This design was run with a modified .lib file in place of the original IHP SG13G2 PDK's. Gate delays, capacitances and power were changed (see the excerpt below), so these are not the results of the original IHP SG13G2. The PDK's .lef, .gds and wire RC files are unchanged.

**src/rtl/mem_bus_arbiter.sv**
```systemverilog
// mem_bus_arbiter
//   Registered N-port arbiter placing one per-core memory bus at a time onto
//   the shared memory bus. Round-robin (MODE 0) or fixed lowest-index
//   priority (MODE 1). A grant is held until mem_done, until the owner drops
//   its request (abort), or until the watchdog expires (TIMEOUT cycles).
//
// Ports
//   clk, reset                      clock, asynchronous active-high reset
//   port_addr/wdata/wmask           per-port bus fields, port i in slice i
//   port_wstrb/port_rstrb           per-port request levels
//   port_rdata                      mem_rdata passed to every port
//   port_done / port_err            per-port completion / timeout pulse
//   mem_addr/wdata/wmask/wstrb/rstrb shared bus, driven from granted port
//   mem_rdata, mem_done             shared bus response
//   granted                         registered one-hot grant (0 when idle)
module mem_bus_arbiter #(
  parameter int unsigned NUM_PORTS  = 2,
  parameter int unsigned ADDR_WIDTH = 32,
  parameter int unsigned MODE       = 0,
  parameter int unsigned TIMEOUT    = 256
) (
  input  logic                            clk,
  input  logic                            reset,
  input  logic [NUM_PORTS*ADDR_WIDTH-1:0] port_addr,
  input  logic [NUM_PORTS*32-1:0]         port_wdata,
  input  logic [NUM_PORTS*4-1:0]          port_wmask,
  input  logic [NUM_PORTS-1:0]            port_wstrb,
  input  logic [NUM_PORTS-1:0]            port_rstrb,
  output logic [31:0]                     port_rdata,
  output logic [NUM_PORTS-1:0]            port_done,
  output logic [NUM_PORTS-1:0]            port_err,
  output logic [ADDR_WIDTH-1:0]           mem_addr,
  output logic [31:0]                     mem_wdata,
  output logic [3:0]                      mem_wmask,
  output logic                            mem_wstrb,
  output logic                            mem_rstrb,
  input  logic [31:0]                     mem_rdata,
  input  logic                            mem_done,
  output logic [NUM_PORTS-1:0]            granted
);

  localparam int unsigned   PW       = (NUM_PORTS > 1) ? $clog2(NUM_PORTS) : 1;
  localparam int unsigned   CW       = (TIMEOUT > 1) ? $clog2(TIMEOUT) : 1;
  localparam logic [PW-1:0] PTR_LAST = PW'(NUM_PORTS - 1);
  localparam logic [CW-1:0] WD_LAST  = CW'((TIMEOUT > 0) ? TIMEOUT - 1 : 0);

  typedef enum logic {IDLE, BUSY} state_t;

  state_t               state_q, state_d;
  logic [NUM_PORTS-1:0] granted_q, granted_d;
  logic [PW-1:0]        ptr_q, ptr_d;
  logic [CW-1:0]        wdog_q, wdog_d;

  logic [NUM_PORTS-1:0] req;
  logic [NUM_PORTS-1:0] win_oh;
  logic [PW-1:0]        win_idx;
  logic [PW-1:0]        scan;
  logic                 found;
  logic                 owner_req;
  logic                 timeout;

  assign req        = port_rstrb | port_wstrb;
  assign owner_req  = |(req & granted_q);
  assign granted    = granted_q;
  assign port_rdata = mem_rdata;
  assign port_done  = mem_done ? granted_q : '0;
  assign port_err   = timeout ? granted_q : '0;

  // Winner selection. Round-robin walks upward from ptr+1 with wrap; the
  // scan index is stepped modulo NUM_PORTS so it never leaves the port range.
  always_comb begin
    win_idx = '0;
    win_oh  = '0;
    found   = 1'b0;
    scan    = ptr_q;
    if (MODE == 0) begin
      for (int unsigned k = 0; k < NUM_PORTS; k++) begin
        scan = (scan == PTR_LAST) ? '0 : scan + PW'(1);
        if (!found && req[scan]) begin
          found   = 1'b1;
          win_idx = scan;
        end
      end
    end else begin
      for (int unsigned i = 0; i < NUM_PORTS; i++) begin
        if (!found && req[i]) begin
          found   = 1'b1;
          win_idx = PW'(i);
        end
      end
    end
    win_oh[win_idx] = 1'b1;
  end

  // Bus mux: all-zero when nothing is granted.
  always_comb begin
    mem_addr  = '0;
    mem_wdata = '0;
    mem_wmask = '0;
    mem_wstrb = 1'b0;
    mem_rstrb = 1'b0;
    for (int unsigned i = 0; i < NUM_PORTS; i++) begin
      if (granted_q[i]) begin
        mem_addr  = port_addr[ADDR_WIDTH*i +: ADDR_WIDTH];
        mem_wdata = port_wdata[32*i +: 32];
        mem_wmask = port_wmask[4*i +: 4];
        mem_wstrb = port_wstrb[i];
        mem_rstrb = port_rstrb[i];
      end
    end
  end

  // Release priority in BUSY: mem_done, then abort, then watchdog expiry.
  always_comb begin
    state_d   = state_q;
    granted_d = granted_q;
    ptr_d     = ptr_q;
    wdog_d    = wdog_q;
    timeout   = 1'b0;
    unique case (state_q)
      IDLE: begin
        if (|req) begin
          state_d   = BUSY;
          granted_d = win_oh;
          ptr_d     = win_idx;
          wdog_d    = '0;
        end
      end
      BUSY: begin
        if (mem_done || !owner_req) begin
          state_d   = IDLE;
          granted_d = '0;
        end else if ((TIMEOUT != 0) && (wdog_q == WD_LAST)) begin
          timeout   = 1'b1;
          state_d   = IDLE;
          granted_d = '0;
        end else begin
          wdog_d = wdog_q + CW'(1);
        end
      end
      default: begin
        state_d   = IDLE;
        granted_d = '0;
      end
    endcase
  end

  always_ff @(posedge clk or posedge reset) begin
    if (reset) begin
      state_q   <= IDLE;
      granted_q <= '0;
      ptr_q     <= PTR_LAST;
      wdog_q    <= '0;
    end else begin
      state_q   <= state_d;
      granted_q <= granted_d;
      ptr_q     <= ptr_d;
      wdog_q    <= wdog_d;
    end
  end

endmodule

```
**config.mk**
```make
export PLATFORM = ihp-sg13g2
export DESIGN_NAME = mem_bus_arbiter
export DESIGN_NICKNAME = d
export VERILOG_FILES = /design/src/rtl/mem_bus_arbiter.sv
export SDC_FILE = /design/constraint.sdc
export NUM_CORES = 1
export LEC_CHECK = 0
export BUFFER_PORTS_ARGS = -buffer_cell sg13g2_buf_2
export CELL_PAD_IN_SITES_DETAIL_PLACEMENT = 0
export CELL_PAD_IN_SITES_GLOBAL_PLACEMENT = 1
export CORE_ASPECT_RATIO = 1.5
export CORE_UTILIZATION = 18
export DETAILED_ROUTE_END_ITERATION = 10
export LIB_FILES = /design/modified/sg13g2_stdcell_typ_1p20V_25C.lib
export PLACE_DENSITY = 0.92
export SYNTH_ARGS = -nofsm -noshare
export SYNTH_HDL_FRONTEND = slang
export SYNTH_SLANG_ARGS = --single-unit
```
**constraint.sdc**
```tcl
create_clock -name clk -period 1.73 [get_ports clk]
set_clock_uncertainty 0.1 [all_clocks]
set_input_delay 0.173 -clock clk [delete_from_list [all_inputs] [get_ports clk]]
set_output_delay 0.173 -clock clk [all_outputs]
set_load 0.02 [all_outputs]
```
**ihp-sg13g2_excerpts/config.mk**
```make
# Some lines of ihp-sg13g2/config.mk
# A value set with ?= is a default, which the design's own settings replace.
export DONT_USE_CELLS += \
sg13g2_lgcp_1 \
sg13g2_sighold \
sg13g2_slgcp_1 \
sg13g2_dfrbp_2
export IO_PLACER_V ?= Metal2
export IO_PLACER_H ?= Metal3
export CORE_MARGIN ?= 17.5
export PLACE_DENSITY ?= 0.65
export MIN_ROUTING_LAYER    ?= Metal2
export MAX_ROUTING_LAYER    ?= Metal5
```
**ihp-sg13g2_excerpts/tech.lef**
```lef
# Some lines of ihp-sg13g2/lef/sg13g2_tech.lef
LAYER Metal1
  TYPE ROUTING ;
  DIRECTION HORIZONTAL ;
  PITCH 0.42 ;
  WIDTH 0.16 ;
END Metal1
LAYER Metal2
  TYPE ROUTING ;
  DIRECTION VERTICAL ;
  PITCH 0.48 ;
  WIDTH 0.20 ;
END Metal2
LAYER Metal3
  TYPE ROUTING ;
  DIRECTION HORIZONTAL ;
  PITCH 0.42 ;
  WIDTH 0.20 ;
END Metal3
LAYER Metal4
  TYPE ROUTING ;
  DIRECTION VERTICAL ;
  PITCH 0.48 ;
  WIDTH 0.20 ;
END Metal4
LAYER Metal5
  TYPE ROUTING ;
  DIRECTION HORIZONTAL ;
  PITCH 0.42 ;
  WIDTH 0.20 ;
END Metal5
# Some lines of ihp-sg13g2/lef/sg13g2_stdcell.lef
SITE CoreSite
  CLASS CORE ;
  SIZE 0.48 BY 3.78 ;
END CoreSite
```
**ihp-sg13g2_excerpts/setRC.tcl**
```tcl
# Some lines of ihp-sg13g2/setRC.tcl
# Resistance in kohm and capacitance in pF, per um of wire. Final timing uses extracted values instead.
set_layer_rc -layer Metal2 -resistance 2.53519E-03 -capacitance 1.69121E-04
set_layer_rc -layer Metal3 -resistance 1.54329E-03 -capacitance 1.82832E-04
set_layer_rc -layer Metal4 -resistance 6.31424E-04 -capacitance 1.66454E-04
set_layer_rc -layer Metal5 -resistance 6.84051E-04 -capacitance 8.57431E-05
set_wire_rc -signal -resistance 2.07259E-03 -capacitance 1.73072E-04
set_wire_rc -clock -resistance 2.48603E-03 -capacitance 1.44812E-04
```
**ihp-sg13g2_excerpts/modified/cells.lib**
```liberty
/* Modified .lib (not the original IHP SG13G2 values) */
/* Excerpt of the modified library that the flow read. Cells: for some kinds of gate, the type with
   the most total area after synthesis (run 1). It also covers part of the worst setup path after
   layout (run 1). Some of that path's arcs have their delay table, with only the index points near
   the path's slews and loads. Of an arc's conditions, only those that set its delay on the path are
   kept. Further tables are examples, with their first few index points only. Everything else is
   left out. */
/* /design/modified/sg13g2_stdcell_typ_1p20V_25C.lib (modified) */
library (sg13g2_stdcell_typ_1p20V_25C) {
  delay_model : table_lookup;
  capacitive_load_unit (1,pf);
  leakage_power_unit : "1pW";
  time_unit : "1ns";
  voltage_unit : "1V";
  nom_voltage : 1.2;
  power_lut_template (POWER_7x7ds1) {
    variable_1 : input_transition_time;
    variable_2 : total_output_net_capacitance;
  }
  lu_table_template (TIMING_DELAY_7x7ds1) {
    variable_1 : input_net_transition;
    variable_2 : total_output_net_capacitance;
  }
  power_lut_template (passive_POWER_7x1ds1) {
    variable_1 : input_transition_time;
  }
  cell (sg13g2_a22oi_1) {
    area : 10.8486;
    cell_leakage_power : 99.9828;
    pin (Y) {
      direction : "output";
      function : "!((A1*A2)+(B1*B2))";
      max_capacitance : 0.3;
      timing () {
        related_pin : "B1";
        timing_sense : negative_unate;
        timing_type : combinational;
        when : "(A1 * !A2)";
        cell_fall (TIMING_DELAY_7x7ds1) {
          index_1 ("0.0966, 0.174, 0.3294, 0.6408");
          index_2 ("0.001, 0.0234");
          values ( \
            "0.072232, 0.18845", \
            "0.0896321, 0.223505", \
            "0.113168, 0.280947", \
            "0.143393, 0.370373" \
          );
        }
      }
      internal_power () {
        related_pin : "B2";
        rise_power (POWER_7x7ds1) {
          index_1 ("0.0186, 0.0966");
          index_2 ("0.001, 0.0234, 0.039");
          values ( \
            "0.00174652, 0.00191144, 0.00190348", \
            "0.00156779, 0.00175883, 0.00179961" \
          );
        }
      }
    }
    pin (A1) {
      direction : "input";
      capacitance : 0.00437609;
    }
    pin (A2) {
      direction : "input";
      capacitance : 0.00436492;
    }
    pin (B1) {
      direction : "input";
      capacitance : 0.0042834;
    }
    pin (B2) {
      direction : "input";
      capacitance : 0.0042517;
    }
  }
  cell (sg13g2_and4_1) {
    area : 14.5152;
    cell_leakage_power : 121.527;
    pin (X) {
      direction : "output";
      function : "(A*B*C*D)";
      max_capacitance : 0.3;
      timing () {
        related_pin : "A";
        timing_sense : positive_unate;
        timing_type : combinational;
        cell_rise (TIMING_DELAY_7x7ds1) {
          index_1 ("0.0186, 0.0966, 0.174");
          index_2 ("0.001, 0.0234, 0.039");
          values ( \
            "0.142229, 0.245812, 0.302772", \
            "0.179825, 0.284266, 0.341125", \
            "0.210531, 0.316119, 0.373356" \
          );
        }
      }
    }
    pin (A) {
      direction : "input";
      capacitance : 0.00258305;
    }
    pin (B) {
      direction : "input";
      capacitance : 0.00272041;
    }
    pin (C) {
      direction : "input";
      capacitance : 0.0027154;
    }
    pin (D) {
      direction : "input";
      capacitance : 0.00272407;
    }
  }
  cell (sg13g2_buf_1) {
    area : 7.2576;
    cell_leakage_power : 97.079;
    pin (X) {
      direction : "output";
      function : "A";
      max_capacitance : 0.3;
      timing () {
        related_pin : "A";
        timing_sense : positive_unate;
        timing_type : combinational;
        cell_rise (TIMING_DELAY_7x7ds1) {
          index_1 ("0.0186, 0.0966, 0.174");
          index_2 ("0.0234, 0.039, 0.0648, 0.108");
          values ( \
            "0.12454, 0.171602, 0.249285, 0.379047", \
            "0.161166, 0.208305, 0.285865, 0.415826", \
            "0.184441, 0.23149, 0.309181, 0.438968" \
          );
        }
      }
    }
    pin (A) {
      direction : "input";
      capacitance : 0.00296504;
    }
  }
  cell (sg13g2_buf_2) {
    area : 9.072;
    pin (X) {
      direction : "output";
      function : "A";
      max_capacitance : 0.6;
      timing () {
        related_pin : "A";
        timing_sense : positive_unate;
        timing_type : combinational;
        cell_rise (TIMING_DELAY_7x7ds1) {
          index_1 ("0.0186, 0.0966, 0.174");
          index_2 ("0.001, 0.0468");
          values ( \
            "0.0605538, 0.136298", \
            "0.100989, 0.177901", \
            "0.127152, 0.205663" \
          );
        }
      }
    }
    pin (A) {
      direction : "input";
      capacitance : 0.00343123;
    }
  }
  cell (sg13g2_dfrbpq_1) {
    area : 48.9888;
    cell_leakage_power : 290.994;
    pin (Q) {
      direction : "output";
      function : "IQ";
      max_capacitance : 0.3;
      timing () {
        related_pin : "CLK";
        timing_sense : non_unate;
        timing_type : rising_edge;
        cell_rise (TIMING_DELAY_7x7ds1) {
          index_1 ("0.0186, 0.0966");
          index_2 ("0.001, 0.0234");
          values ( \
            "0.19539, 0.276945", \
            "0.242354, 0.324627" \
          );
        }
      }
    }
    pin (CLK) {
      direction : "input";
      capacitance : 0.00296356;
      internal_power () {
        rise_power (passive_POWER_7x1ds1) {
          index_1 ("0.0186, 0.0966");
          values ( \
            "0.00618621, 0.00596988" \
          );
        }
      }
    }
    pin (D) {
      direction : "input";
      capacitance : 0.00151899;
    }
    pin (RESET_B) {
      direction : "input";
      capacitance : 0.00544273;
    }
    ff (IQ,IQN) {
      clear : "RESET_B'";
      clocked_on : "CLK";
      next_state : "D";
    }
  }
  cell (sg13g2_inv_1) {
    area : 5.4432;
    cell_leakage_power : 51.6626;
    pin (Y) {
      direction : "output";
      function : "!(A)";
      max_capacitance : 0.3;
      timing () {
        related_pin : "A";
        timing_sense : negative_unate;
        timing_type : combinational;
        cell_rise (TIMING_DELAY_7x7ds1) {
          index_1 ("0.0186, 0.0966");
          index_2 ("0.001, 0.0234");
          values ( \
            "0.0156292, 0.0645216", \
            "0.0302734, 0.096808" \
          );
        }
      }
      internal_power () {
        related_pin : "A";
        rise_power (POWER_7x7ds1) {
          index_1 ("0.0186, 0.0966");
          index_2 ("0.001, 0.0234, 0.039");
          values ( \
            "0.00132098, 0.0016987, 0.00169351", \
            "0.00132059, 0.00148844, 0.00155513" \
          );
        }
      }
    }
    pin (A) {
      direction : "input";
      capacitance : 0.00306817;
    }
  }
  cell (sg13g2_mux2_1) {
    area : 18.144;
    cell_leakage_power : 167.511;
    pin (X) {
      direction : "output";
      function : "(!S*A0)+(S*A1)";
      max_capacitance : 0.3;
      timing () {
        related_pin : "A0";
        timing_sense : positive_unate;
        timing_type : combinational;
        cell_rise (TIMING_DELAY_7x7ds1) {
          index_1 ("0.0186, 0.0966");
          index_2 ("0.001, 0.0234, 0.039");
          values ( \
            "0.0909821, 0.172309, 0.223429", \
            "0.13188, 0.213591, 0.264821" \
          );
        }
      }
    }
    pin (A0) {
      direction : "input";
      capacitance : 0.00328105;
    }
    pin (A1) {
      direction : "input";
      capacitance : 0.00340384;
    }
    pin (S) {
      direction : "input";
      capacitance : 0.00595937;
    }
  }
  cell (sg13g2_nand2_1) {
    area : 7.2576;
    cell_leakage_power : 60.1217;
    pin (Y) {
      direction : "output";
      function : "!(A*B)";
      max_capacitance : 0.3;
      timing () {
        related_pin : "A";
        timing_sense : negative_unate;
        timing_type : combinational;
        cell_rise (TIMING_DELAY_7x7ds1) {
          index_1 ("0.0186, 0.0966");
          index_2 ("0.001, 0.0234");
          values ( \
            "0.0197647, 0.0755685", \
            "0.0380239, 0.112676" \
          );
        }
      }
    }
    pin (A) {
      direction : "input";
      capacitance : 0.00288593;
    }
    pin (B) {
      direction : "input";
      capacitance : 0.00297812;
    }
  }
  cell (sg13g2_nor2b_1) {
    area : 9.072;
    pin (Y) {
      direction : "output";
      function : "!(A+!B_N)";
      max_capacitance : 0.3;
      timing () {
        related_pin : "B_N";
        timing_sense : positive_unate;
        timing_type : combinational;
        cell_rise (TIMING_DELAY_7x7ds1) {
          index_1 ("0.0186, 0.0966");
          index_2 ("0.001, 0.0234, 0.039");
          values ( \
            "0.0740473, 0.209295, 0.301784", \
            "0.108592, 0.244095, 0.336868" \
          );
        }
      }
    }
    pin (A) {
      direction : "input";
      capacitance : 0.00347894;
    }
    pin (B_N) {
      direction : "input";
      capacitance : 0.00269646;
    }
  }
  cell (sg13g2_nor3_1) {
    area : 9.072;
    cell_leakage_power : 43.7387;
    pin (Y) {
      direction : "output";
      function : "!(A+B+C)";
      max_capacitance : 0.3;
    }
    pin (A) {
      direction : "input";
      capacitance : 0.00358307;
    }
    pin (B) {
      direction : "input";
      capacitance : 0.00359649;
    }
    pin (C) {
      direction : "input";
      capacitance : 0.00344952;
    }
  }
  cell (sg13g2_o21ai_1) {
    area : 9.072;
    cell_leakage_power : 73.4512;
    pin (Y) {
      direction : "output";
      function : "!((A1+A2)*B1)";
      max_capacitance : 0.3;
      timing () {
        related_pin : "A1";
        timing_sense : negative_unate;
        timing_type : combinational;
        cell_rise (TIMING_DELAY_7x7ds1) {
          index_1 ("0.0186, 0.0966");
          index_2 ("0.001, 0.0234, 0.039");
          values ( \
            "0.0701836, 0.234808, 0.347533", \
            "0.100116, 0.268834, 0.381856" \
          );
        }
      }
    }
    pin (A1) {
      direction : "input";
      capacitance : 0.00458531;
    }
    pin (A2) {
      direction : "input";
      capacitance : 0.00454322;
    }
    pin (B1) {
      direction : "input";
      capacitance : 0.0043651;
    }
  }
  cell (sg13g2_or2_1) {
    area : 9.072;
    cell_leakage_power : 95.3628;
    pin (X) {
      direction : "output";
      function : "(A+B)";
      max_capacitance : 0.3;
      timing () {
        related_pin : "A";
        timing_sense : positive_unate;
        timing_type : combinational;
        cell_rise (TIMING_DELAY_7x7ds1) {
          index_1 ("0.0186, 0.0966, 0.174");
          index_2 ("0.001, 0.0234, 0.039");
          values ( \
            "0.0411477, 0.0893089, 0.121015", \
            "0.0682772, 0.11682, 0.148565", \
            "0.0857728, 0.134951, 0.166666" \
          );
        }
      }
    }
    pin (A) {
      direction : "input";
      capacitance : 0.00325875;
    }
    pin (B) {
      direction : "input";
      capacitance : 0.0030322;
    }
  }
}
```
The following results are with the modified .lib, not the original.
-- Word level (Yosys, flattened, before mapping)
Cells that the tools add are included.
- register bits: 12
- bits in latches: 0
- RAM bits: 0
- bits in read-only memories: 0
- bits of input ports: 175
- output and inout port bits: 108
- memories kept: 0
- $add $sub $neg: 3
- multipliers: 0
- divide/modulo/power cells: 0
- $lt $le $gt $ge: 4
- eq/ne operators: 5
- shift-type cells: 0
- muxes and demuxes: 38
- bitwise operators: 3
- reduce and logical (&&, ||, !) cells: 10
- operators with widths (operator ; count):
    32-bit 2-to-1 mux ; 4
    8-bit 2-to-1 mux ; 3
    1-bit 2-to-1 mux ; 20
    8-bit case mux with 2 select lines ; 1
    2-bit 2-to-1 mux ; 5
    8-bit by 1-bit adder with 8-bit output, second input constant ; 1
    8-bit equality test, second input constant ; 1
    4-bit 2-to-1 mux ; 2
    1-bit by 2-bit less-than comparator with 1-bit output, second input constant ; 3
    2-bit != test, second input constant ; 3
    2-bit case mux with 2 select lines ; 1
    2-bit AND reduction ; 2
    2-bit OR reduction ; 2
    3-bit by 1-bit != test with 1-bit output, second input constant ; 1
    3-bit AND reduction ; 1
    1-bit adder, second input constant ; 2
    2-bit AND ; 1
    1-bit logical AND ; 2
    1-bit logical NOT ; 2
    2-bit bitwise OR ; 1
    1-bit case mux with 2 select lines ; 1
    1-bit demux with 1-bit select ; 1
    1-bit >= comparator, second input constant ; 1
    1-bit logical OR ; 1
    1-bit inverter ; 1

-- Longest topological paths before layout
Gate-level depths: netlist (run 1).
- word-level depth: 14
- mapped depth: 7
- depth with buffers taken out: 4

-- Worst setup path before layout (run 1)
OpenSTA, ideal clock, no wires.
- path type: register to output
- start: register granted_q[0] (netlist: granted[0])
- end: output mem_addr[11]
- arrival time: 1.108 ns
- data required time: 1.457 ns
- path slack: 0.349 ns
- cell stages (with the launch flop): 7
- buffers on the path: 3
- cells stage by stage: dfrbpq_1 -> nor2b_1 -> buf_1 -> buf_2 -> buf_2 -> a22oi_1 -> inv_1
- word-level cells in the longest chain between the ends: 2
- RTL lines (item ; line ; RTL):
    start, declared ; 50 ; logic [NUM_PORTS-1:0] granted_q, granted_d;
    start signal, assigned ; 156 ; granted_q <= granted_d;
    32-bit 2-to-1 mux (2 in series) ; 103 ; if (granted_q[i]) begin
    end, declared ; 32 ; output logic [ADDR_WIDTH-1:0] mem_addr,
No other way between the ends.

-- Final worst setup path (run 1)
- start: register granted_q[0] (netlist: granted[0])
- end: output mem_wmask[2]
- word-level cells in the longest chain between the ends: 2
- RTL lines (item ; line ; RTL):
    4-bit 2-to-1 mux (2 in series) ; 103 ;
    end, declared ; 34 ; output logic [3:0] mem_wmask,
No other way between the ends.

-- Use of the excerpt's cells after synthesis (run 1)
- cells by type (library cell ; count ; area of all instances (um2)):
    a22oi_1 ; 69 ; 748.6
    dfrbpq_1 ; 12 ; 587.9
    inv_1 ; 73 ; 397.4
    buf_1 ; 45 ; 326.6
    o21ai_1 ; 16 ; 145.2
    nand2_1 ; 11 ; 79.8
    buf_2 ; 5 ; 45.4
    nor3_1 ; 5 ; 45.4
    and4_1 ; 3 ; 43.5
    mux2_1 ; 2 ; 36.3
    or2_1 ; 3 ; 27.2
    nor2b_1 ; 2 ; 18.1
    other types (11) ; 28 ; 290.3
    all cells ; 274 ; 2791.6

-- Worst setup path after layout (run 1), arc by arc
Loads are pin plus wire capacitance. Wire resistance can move a delay away from a plain table lookup.
- path type: register to output
- launch clock arrival: 0.1418 ns
- arcs (library cell ; pins ; edge in and out ; input wire delay (ns) ; input slew (ns) ; fanout ; output load (pF) ; cell delay (ns) ; output arrival (ns)):
    dfrbpq_1 ; CLK->Q ; rise->rise ; 0.0000 ; 0.0306 ; 3 ; 0.0137 ; 0.2490 ; 0.3908
    nor2b_1 ; B_N->Y ; rise->rise ; 0.0001 ; 0.0805 ; 1 ; 0.0120 ; 0.1678 ; 0.5587
    buf_8 ; A->X ; rise->rise ; 0.0001 ; 0.1247 ; 7 ; 0.0403 ; 0.1277 ; 0.6865
    buf_1 ; A->X ; rise->rise ; 0.0007 ; 0.0396 ; 6 ; 0.0322 ; 0.1609 ; 0.8481
    buf_1 ; A->X ; rise->rise ; 0.0003 ; 0.1479 ; 7 ; 0.0420 ; 0.2324 ; 1.0808
    a22oi_1 ; B1->Y ; rise->fall ; 0.0003 ; 0.1905 ; 1 ; 0.0056 ; 0.1202 ; 1.2014
    inv_1 ; A->Y ; fall->rise ; 0.0001 ; 0.0860 ; 1 ; 0.0072 ; 0.0461 ; 1.2475
    buf_2 ; A->X ; rise->rise ; 0.0001 ; 0.0367 ; 1 ; 0.0230 ; 0.1062 ; 1.3538
- arrival time: 1.3541 ns
- data required time: 1.4570 ns
- path slack: 0.1029 ns

The following results are with the modified .lib, not the original.
==> results of run 1 <==
==> per-stage QoR <==
| stage | power [uW] | cell area (um2) |
|---|---|---|
| floorplan | 1580 | 2790 |
| global placement | 2340 | 4620 |
| detailed placement | 2380 | 4620 |
| CTS | 2550 | 4700 |
| global route | 2750 | 4700 |
| finish | 2540 | 4700 |
==> cell usage in the layout, fill, tap and decap left out, types with 2 or more instances in the layout <==
cell type        count
sg13g2_a21oi_1       3
sg13g2_or2_1         3
sg13g2_buf_2       225
sg13g2_and2_1        4
sg13g2_and4_1        3
sg13g2_a22oi_1      69
sg13g2_inv_1        73
sg13g2_mux2_1        2
sg13g2_buf_8         4
sg13g2_a21o_1        5
sg13g2_nand2_2       2
sg13g2_o21ai_1      16
sg13g2_nor2_1        5
sg13g2_nand3_1       2
sg13g2_dfrbpq_1     12
sg13g2_nor2b_1       2
sg13g2_nand2b_1      3
sg13g2_nand2_1      11
sg13g2_nor3_1        5
sg13g2_buf_1        23
==> power groups by stage <==
stage | logic [uW] | registers [uW] | clock network (uW)
after floorplan | 1260 | 320 | 0
after global placement | 2030 | 312 | 0
after detailed placement | 2060 | 316 | 0
after CTS | 2070 | 314 | 166
after global routing | 2250 | 321 | 176
final | 2060 | 313 | 161
==> layer usage <==
| metal | share of wire [%] | up-vias | track usage, % |
|---|---|---|---|
| Metal1 | - | 1305 | - |
| Metal2 | 45 | 1161 | 13.9 |
| Metal3 | 52 | 82 | 10.4 |
| Metal4 | 3.3 | 0 | 0.224 |
| Metal5 | 0 | - | 0 |
==> flip-flops by register name, summed over array words and instances, names as in the netlist <==
signal and count:
wdog_q 8, granted 2, ptr_q 1, state_q 1
==> kinds of logic (layout without fill, tap and decap cells) <==
family,count (synthesis),after routing,synth area share [%]
AOI/OAI and AO/OA,94,94,35.8
buffers and inverters,124,325,28.4
DFF,12,12,21.1
muxes,2,2,1.30
and+or+nand+nor,42,42,13.5
==> cell type report <==
cell class,count,area (um2)
multi-input cells,138,1410
inverters,73,397
repair buffers,249,2230
fillers,1033,10200
flip-flops and latches,12,588
clock buffers,3,70.8
==> path summary, 6_finish.rpt <==
path	start	cells after the start	slack (ns)	endpoint
min in group asynchronous	reset	2	0.26	granted[0]
max in group asynchronous	reset	3	0.95	wdog_q[6]
worst min-delay path	mem_rdata[10]	0	0.25	port_rdata[10]
worst min register to register	wdog_q[6]	2	0.31	wdog_q[7]
worst max-delay path	granted[0]	7	0.10	mem_wmask[2]
worst max register to register	granted[1]	5	0.31	wdog_q[2]
==> results.py, run 1 <==
metrics = {
    "power_and_ir_drop": {
        "p_leak_uw": 0.439,
        "clock_power_share_pct": 6.3,
        "power.density_nw_per_um2": 540,
        "portion_of_total_power_attributed_to_combinational_logic_pct": 81.3,
        "net_switching_power_uw": 1600,
        "power_frac_seq_pct": 12.4,
        "power.share.switching_pct": 63.3,
        "power.internal_uw": 932,
        "ir_worst_vdd_uv": 4960,
    },
    "yosys": {
        "synthesis.instances": 274,
        "synth.yosys.warnings": 1,
        "synthDominantAreaCellType": "sg13g2_a22oi_1",
        "synth_largest_type_area_fraction_pct": 26.8,
        "syn_area_um2": 2790,
        "synth_flop_cell": "sg13g2_dfrbpq_1",
        "synth_seq_cells": 12,
        "post-synth-top-count-cell": "sg13g2_inv_1",
        "post_synthesis_sequential_area_ratio_pct": 21.1,
        "netlist_top_cells_area": "sg13g2_a22oi_1 27%, sg13g2_dfrbpq_1 21%, sg13g2_inv_1 14%",
        "syn_nets": 449,
        "synth_area_per_cell_um2": 10.2,
        "synthDistinctLibCells": 23,
        "ys_top_cells_by_count": "73 x sg13g2_inv_1, 69 x sg13g2_a22oi_1, 45 x sg13g2_buf_1, 16 x sg13g2_o21ai_1, 12 x sg13g2_dfrbpq_1",
    },
    "global_routing": {
        "grt-ovfl-total": 0,
        "grt_pass1_wl_mm": 17.7,
        "antenna_found_initial": 0,
        "grt_max_degree": 9,
        "groute.usage.overall_pct": 6.06,
        "vias_in_the_first_global_route": 2444,
    },
    "setup_path": {
        "crit_fanout": 7,
        "critical_path_arrival_ns": 1.35,
        "critical_path.n_buffers_inverters": 5,
        "endpoint_kind": "primary output",
        "crit_type": "flop to primary output",
        "cp_common_cell": "sg13g2_buf_1",
        "cp_top_family": "buffers and inverters",
        "required_ns": 1.46,
        "critical_path.startpoint_type": "flop",
        "crit_path_top_delay_cell": "sg13g2_dfrbpq_1",
        "cp_slowest_stage_delay_ns": 0.25,
        "worstPathCellList": "nor2b_1, buf_8, buf_1, buf_1, a22oi_1, inv_1, buf_2",
    },
    "placement": {
        "gpl_wtd_cong": 0.585,
        "hpwl_mm": 11.8,
        "placed_cells_incl_taps": 472,
        "pre_cts_ws_ns": 0.223,
        "portBuffers": 218,
    },
    "die": {
        "fp.dieW_um": 137,
        "num_rows": 39,
        "core_area_um2": 14900,
        "die-area_um2": 25600,
        "io_pins": 283,
        "die-height_um": 188,
        "num_tap_cells": 0,
        "floorplan.initialDensity_pct": 18.7,
    },
    "timing": {
        "setup_viol": 0,
        "final_hold_viol_count": 0,
        "finalHoldWorstSlack_ns": 0.246,
        "min_period_ns": 1.63,
        "period_share_pct": 94.1,
        "postLayoutSetupSlackWorst_ns": 0.103,
        "grt_setup_unrepaired": "no",
        "timing_worst_slew_pin_value_ns": 0.458,
        "fanout_violations": 0,
        "timing.max_slew.rel_slack_pct": 81.7,
        "timing.fmax_ghz": 0.615,
        "timing.final.max_slew_violations": 0,
        "finalSetupTns_ns": 0,
    },
    "routing": {
        "dr.first_iter.drc_count": 123,
        "metal4_wire_length_um": 436,
        "total_wire_length_mm": 13.1,
        "via_total_after_detailed_routing": 2548,
        "drc_violations": 0,
        "route.detailed.vias_per_inst": 5.36,
        "metal3_wirelength_mm": 6.79,
        "wire_length_on_metal2_mm": 5.85,
        "detail_route.wl_per_cell_um": 27.5,
        "post_detailed_route_count_of_antenna_violating_nets": 0,
        "firstDrtPassIters": 4,
    },
    "clock_tree": {
        "cts.hold.buffers_added": 0,
        "clock-root-buffer": "sg13g2_buf_8",
        "cts_num_sinks": 12,
        "clockBufferDepth": 2,
        "cts_tree": "done",
        "clk_pin_slew_ns": 0.03,
        "buffers_inserted_during_post_cts_setup_optimization": 0,
        "clk_latency_worst_skew_pair_ns": 0.14,
        "h-tree-depth": 1,
        "number_of_buffers_created_by_cts": 3,
        "post_cts.resized_instances": 0,
    },
    "layout": {
        "antennaDiodeCount": 0,
        "final_nets": 652,
        "areaGrowthSynthToFinish_pct": 68.2,
        "layout-drive-gt1-share_pct": 48.6,
        "final_util_pct": 31.5,
        "finalNonFillerCells": 475,
    },
    "status": {
        "status": "completed",
    },
    "min_path": {
        "timing.hold.worst.class": "input port to primary output",
    },
    "job": {
        "cap_violations": 0,
    },
}
No activity file was read; power rests on OpenSTA's default activity.
==> run 2, diff against run 1 <==
ABC_AREA = 1   (was not set)
CORE_UTILIZATION = 20   (was 18)
PLACE_DENSITY = 0.94   (was 0.92)
The following results are with the modified .lib, not the original.
==> run 2 against run 1 <==
Worst setup slack better by 0.039 ns. Largest power group unchanged. Clock-buffer cell count did not move. First-iteration DRC count grew 16%. Via count up 5.7%. Register-to-register slack about the same. Area after synthesis is 15% higher. Cell count grew 17%. Sequential share of layout area decreased by 0.99 points. Sequential power is essentially flat. Critical path depth grew 1.
==> results.py, run 2 <==
metrics = {
    "status": {
        "status": "completed",
    },
    "setup_path": {
        "critical_path_arrival_ns": 1.32,
        "cp_slowest_stage_delay_ns": 0.29,
        "worstPathCellList": "nand2_2, inv_2, nand4_1, inv_1, nand4_1, nand2b_1, nor2_1, buf_2",
        "cp_top_family": "simple AND/OR/NAND/NOR gates",
        "cp_common_cell": "sg13g2_nand4_1",
        "critical_path.n_buffers_inverters": 3,
        "critical_path.startpoint_type": "flop",
        "crit_fanout": 5,
        "required_ns": 1.46,
        "crit_path_top_delay_cell": "sg13g2_dfrbpq_1",
        "crit_type": "flop to primary output",
        "endpoint_kind": "primary output",
    },
    "timing": {
        "period_share_pct": 91.8,
        "grt_setup_unrepaired": "no",
        "timing_worst_slew_pin_value_ns": 0.271,
        "min_period_ns": 1.59,
        "finalSetupTns_ns": 0,
        "timing.fmax_ghz": 0.630,
        "fanout_violations": 0,
        "timing.max_slew.rel_slack_pct": 89.2,
        "setup_viol": 0,
        "postLayoutSetupSlackWorst_ns": 0.142,
        "timing.final.max_slew_violations": 0,
        "final_hold_viol_count": 0,
    },
    "die": {
        "num_rows": 40,
        "floorplan.initialDensity_pct": 20.6,
        "num_tap_cells": 0,
        "die-area_um2": 26300,
        "core_area_um2": 15500,
        "die-height_um": 190,
        "io_pins": 283,
        "fp.dieW_um": 138,
    },
    "yosys": {
        "synthDistinctLibCells": 17,
        "synthDominantAreaCellType": "sg13g2_nand2_1",
        "post_synthesis_sequential_area_ratio_pct": 18.3,
        "ys_top_cells_by_count": "94 x sg13g2_nand2_1, 80 x sg13g2_inv_1, 72 x sg13g2_o21ai_1, 40 x sg13g2_buf_1, 17 x sg13g2_nand2b_1",
        "post-synth-top-count-cell": "sg13g2_nand2_1",
        "syn_nets": 530,
        "synthesis.instances": 355,
        "synth_flop_cell": "sg13g2_dfrbpq_1",
        "syn_area_um2": 3210,
        "synth_area_per_cell_um2": 9.03,
        "synth_seq_cells": 12,
        "netlist_top_cells_area": "sg13g2_nand2_1 21%, sg13g2_o21ai_1 20%, sg13g2_dfrbpq_1 18%",
        "synth.yosys.warnings": 1,
        "synth_largest_type_area_fraction_pct": 21.3,
    },
    "power_and_ir_drop": {
        "p_leak_uw": 0.446,
        "power.density_nw_per_um2": 476,
        "ir_worst_vdd_uv": 4710,
    },
    "layout": {
        "layout-drive-gt1-share_pct": 42.3,
        "final_nets": 733,
        "largest_register_ffs": 8,
        "final_common_cell": "sg13g2_buf_2",
        "mostFrequentLayoutCells": "224 x sg13g2_buf_2, 93 x sg13g2_nand2_1, 80 x sg13g2_inv_1",
        "largest-register": "wdog_q",
        "antennaDiodeCount": 0,
        "areaGrowthSynthToFinish_pct": 59.2,
    },
    "routing": {
        "dr.first_iter.drc_count": 143,
        "detail_route.wl_per_cell_um": 23.4,
        "firstDrtPassIters": 4,
        "total_wire_length_mm": 13.0,
        "drc_violations": 0,
        "post_detailed_route_count_of_antenna_violating_nets": 0,
        "via_total_after_detailed_routing": 2692,
        "route.detailed.vias_per_inst": 4.84,
    },
    "placement": {
        "hpwl_mm": 11.8,
        "pre_cts_ws_ns": 0.204,
        "portBuffers": 218,
        "gpl_wtd_cong": 0.608,
    },
    "global_routing": {
        "vias_in_the_first_global_route": 2626,
        "grt_pass1_wl_mm": 18.9,
        "antenna_found_initial": 0,
        "grt-ovfl-total": 0,
        "groute.usage.overall_pct": 6.43,
        "grt_max_degree": 9,
    },
    "clock_tree": {
        "clock-root-buffer": "sg13g2_buf_8",
        "clockBufferDepth": 2,
        "clk_latency_worst_skew_pair_ns": 0.14,
        "cts.hold.buffers_added": 0,
        "number_of_buffers_created_by_cts": 3,
        "clk_pin_slew_ns": 0.03,
        "buffers_inserted_during_post_cts_setup_optimization": 0,
        "h-tree-depth": 1,
        "cts_tree": "done",
        "cts_num_sinks": 12,
    },
    "job": {
        "cap_violations": 0,
    },
    "min_path": {
        "timing.hold.worst.class": "input port to asynchronous set/reset pin",
    },
}
==> run 2: cell types whose count changed after synthesis, sizes merged, moves of 8 or more <==
cell and delta:
inv +8, nand2b +14, nand3 +14, a22oi -69, o21ai +56, nand2 +84
==> run 2: logic make-up after synthesis <==
family                 Yosys count  synth area share (%)
AOI/OAI and AO/OA               72                  20.4
DFF                             12                  18.3
and+or+nand+nor                141                  34.8
buffers and inverters          130                  26.5
==> run 2: path summary, 6_finish.rpt <==
check / startpoint / endpoint / slack [ns] / depth (start not counted)
setup / recovery: wdog_q[0] / port_err[1] / 0.14 / 8
hold / removal: reset / wdog_q[7] / 0.24 / 2
min in group clk: mem_rdata[13] / port_rdata[13] / 0.25 / 0
setup reg to reg: wdog_q[0] / wdog_q[2] / 0.30 / 10
max in group asynchronous: reset / wdog_q[1] / 0.92 / 3
hold reg to reg: ptr_q / ptr_q / 0.25 / 2
==> run 2: per-stage QoR <==
| step | hold slack, ns | total power [uW] | cell area, um2 | cells | util (%) |
|---|---|---|---|---|---|
| 2_1_floorplan | 0.219 | 1520 | 3210 | 355 | - |
| 3_3_place_gp | 0.240 | 2250 | 5020 | 553 | 32.3 |
| 3_5_place_dp | 0.246 | 2280 | 5020 | 553 | 32.3 |
| 4_1_cts | 0.243 | 2460 | 5090 | 556 | 32.8 |
| 5_1_grt | 0.246 | 2650 | 5100 | 556 | 32.9 |
| 6_report | 0.242 | 2430 | 5100 | 556 | 32.9 |
==> run 2: layout make-up <==
type	count	area, um2
fillers	1102	10400
flip-flops and latches	12	588
inverters	81	443
repair buffers	247	2230
clock buffers	3	70.8
multi-input cells	213	1770
==> run 2: layer usage <==
metal	routed length, um	GRT usage (%)
Metal5	0	0
Metal2	7530	17.9
Metal3	5170	8.94
Metal4	325	0.0710
==> run 2: where the power goes <==
part | switching (uW) | internal [uW]
combinational | 1420 | 537
sequential | 46.5 | 270
clock | 75.5 | 87.0
total | 1540 | 894
==> run 2: timing repair <==
action / in CTS / in global routing
endpoints found under the hold margin: 0 / 0
setup endpoints to repair: 0 / 42
gates resized for setup: 0 / 4
==> run 3, diff against run 2 <==
CORE_ASPECT_RATIO = 0.7   (was 1.5)
The following results are with the modified .lib, not the original.
==> run 3 against run 2 <==
Clock-buffer cell count is the same. Global-route usage decreased by 0.25 points. Largest cell class unchanged. Critical path type unchanged. Combinational power about the same. Register-to-register slack hardly changed. Total power shrank 1.0%.
==> results.py, run 3 (synthesis gave the netlist of run 2 again) <==
metrics = {
    "status": {
        "status": "completed",
    },
    "min_path": {
        "timing.hold.worst.class": "input port to flop",
    },
    "layout": {
        "antennaDiodeCount": 0,
        "areaGrowthSynthToFinish_pct": 58.3,
        "final_common_cell": "sg13g2_buf_2",
        "layout-drive-gt1-share_pct": 41.3,
        "finalNonFillerCells": 557,
        "largest_register_ffs": 8,
        "mostFrequentLayoutCells": "223 x sg13g2_buf_2, 94 x sg13g2_nand2_1, 80 x sg13g2_inv_1",
        "final_nets": 734,
        "largest-register": "wdog_q",
    },
    "placement": {
        "gpl_wtd_cong": 0.596,
        "pre_cts_ws_ns": 0.252,
        "hpwl_mm": 12.0,
        "portBuffers": 218,
        "placed_cells_incl_taps": 554,
    },
    "timing": {
        "grt_setup_unrepaired": "no",
        "postLayoutSetupSlackWorst_ns": 0.146,
        "final_hold_viol_count": 0,
        "setup_viol": 0,
        "timing_worst_slew_pin_value_ns": 0.256,
        "period_share_pct": 91.6,
        "finalSetupTns_ns": 0,
        "timing.final.max_slew_violations": 0,
        "fanout_violations": 0,
        "timing.fmax_ghz": 0.631,
        "timing.max_slew.rel_slack_pct": 89.8,
        "min_period_ns": 1.58,
    },
    "routing": {
        "firstDrtPassIters": 4,
        "detail_route.wl_per_cell_um": 23.8,
        "route.detailed.vias_per_inst": 4.84,
        "total_wire_length_mm": 13.3,
        "drc_violations": 0,
        "dr.first_iter.drc_count": 114,
        "metal3_wirelength_mm": 5.95,
        "post_detailed_route_count_of_antenna_violating_nets": 0,
        "metal4_wire_length_um": 192,
        "via_total_after_detailed_routing": 2697,
        "wire_length_on_metal2_mm": 7.11,
        "highest_layer": "Metal4",
    },
    "clock_tree": {
        "h-tree-depth": 1,
        "clock-root-buffer": "sg13g2_buf_8",
        "clk_pin_slew_ns": 0.03,
        "number_of_buffers_created_by_cts": 3,
        "clockBufferDepth": 2,
        "clk_latency_worst_skew_pair_ns": 0.14,
        "cts_num_sinks": 12,
        "cts_tree": "done",
        "cts.hold.buffers_added": 0,
    },
    "die": {
        "core_area_um2": 15400,
        "die-area_um2": 26300,
        "die-height_um": 141,
        "num_tap_cells": 0,
        "io_pins": 283,
        "floorplan.initialDensity_pct": 20.8,
        "fp.dieW_um": 186,
        "num_rows": 27,
    },
    "global_routing": {
        "antenna_found_initial": 0,
        "grt_pass1_wl_mm": 18.9,
        "vias_in_the_first_global_route": 2777,
        "groute.usage.overall_pct": 6.18,
        "grt_max_degree": 9,
        "grt-ovfl-total": 0,
    },
    "setup_path": {
        "critical_path.n_buffers_inverters": 4,
        "cp_top_family": "buffers and inverters",
        "critical_path.startpoint_type": "flop",
        "crit_fanout": 8,
        "crit_type": "flop to primary output",
        "endpoint_kind": "primary output",
        "cp_common_cell": "sg13g2_buf_1",
        "required_ns": 1.46,
        "worstPathCellList": "inv_1, nand2_1, buf_1, buf_1, o21ai_1, buf_2",
        "critical_path_arrival_ns": 1.31,
        "cp_slowest_stage_delay_ns": 0.27,
        "crit_path_top_delay_cell": "sg13g2_dfrbpq_1",
    },
    "power_and_ir_drop": {
        "power.density_nw_per_um2": 474,
        "p_leak_uw": 0.439,
        "ir_worst_vdd_uv": 4470,
    },
    "job": {
        "cap_violations": 0,
    },
}
## run 3: what timing repair did
| action | 4_1_cts | 5_1_grt |
|---|---|---|
| resized for setup | 0 | 4 |
| setup buffers | 0 | 0 |
| endpoints found under the setup margin | 0 | 17 |
## run 3: per-stage QoR
| step | total power (uW) | area, um2 | utilization [%] | hold WS [ns] |
|---|---|---|---|---|
| after global placement | 2220 | 5000 | 32.5 | 0.234 |
| after CTS | 2420 | 5070 | 32.9 | 0.229 |
| final | 2410 | 5070 | 33.0 | 0.233 |
| after floorplan | 1520 | 3210 | - | 0.219 |
| after detailed placement | 2250 | 5000 | 32.5 | 0.239 |
| after global routing | 2610 | 5070 | 33.0 | 0.246 |
## run 3: metal layers
layer | up-vias | global-route usage, %
Metal1 | 1452 | -
Metal2 | 1196 | 15.1
Metal3 | 49 | 10.0
Metal4 | 0 | 0.0512
Metal5 | - | 0
## run 3: tightest hold or removal path: cells and delay by family
kind	cells	cell delay [ns]
buffers and inverters	2	0.11
AND/OR/NAND/NOR	3	0.14
## run 3: cell type report
type	count	area [um2]
sequential	12	588
multi-input combinational	213	1770
inverter	81	443
timing repair buffer	248	2200
clock buffer	3	70.8
fill	1092	10300
## run 3: final timing paths
kind | startpoint | end | slack [ns] | cells past startpoint
max | granted[1] | mem_addr[4] | 0.15 | 6
min | mem_done | state_q | 0.23 | 5
max reg2reg | wdog_q[0] | granted[0] | 0.30 | 10
min reg2reg | ptr_q | ptr_q | 0.24 | 2
max in group asynchronous | reset | wdog_q[5] | 0.94 | 3
min in group asynchronous | reset | ptr_q | 0.24 | 2
## run 3: where the power goes
| part | total, uW | internal [uW] | switching, uW |
|---|---|---|---|
| Sequential | 322 | 270 | 52.6 |
| Combinational | 1920 | 514 | 1410 |
| Clock | 161 | 87.0 | 73.9 |
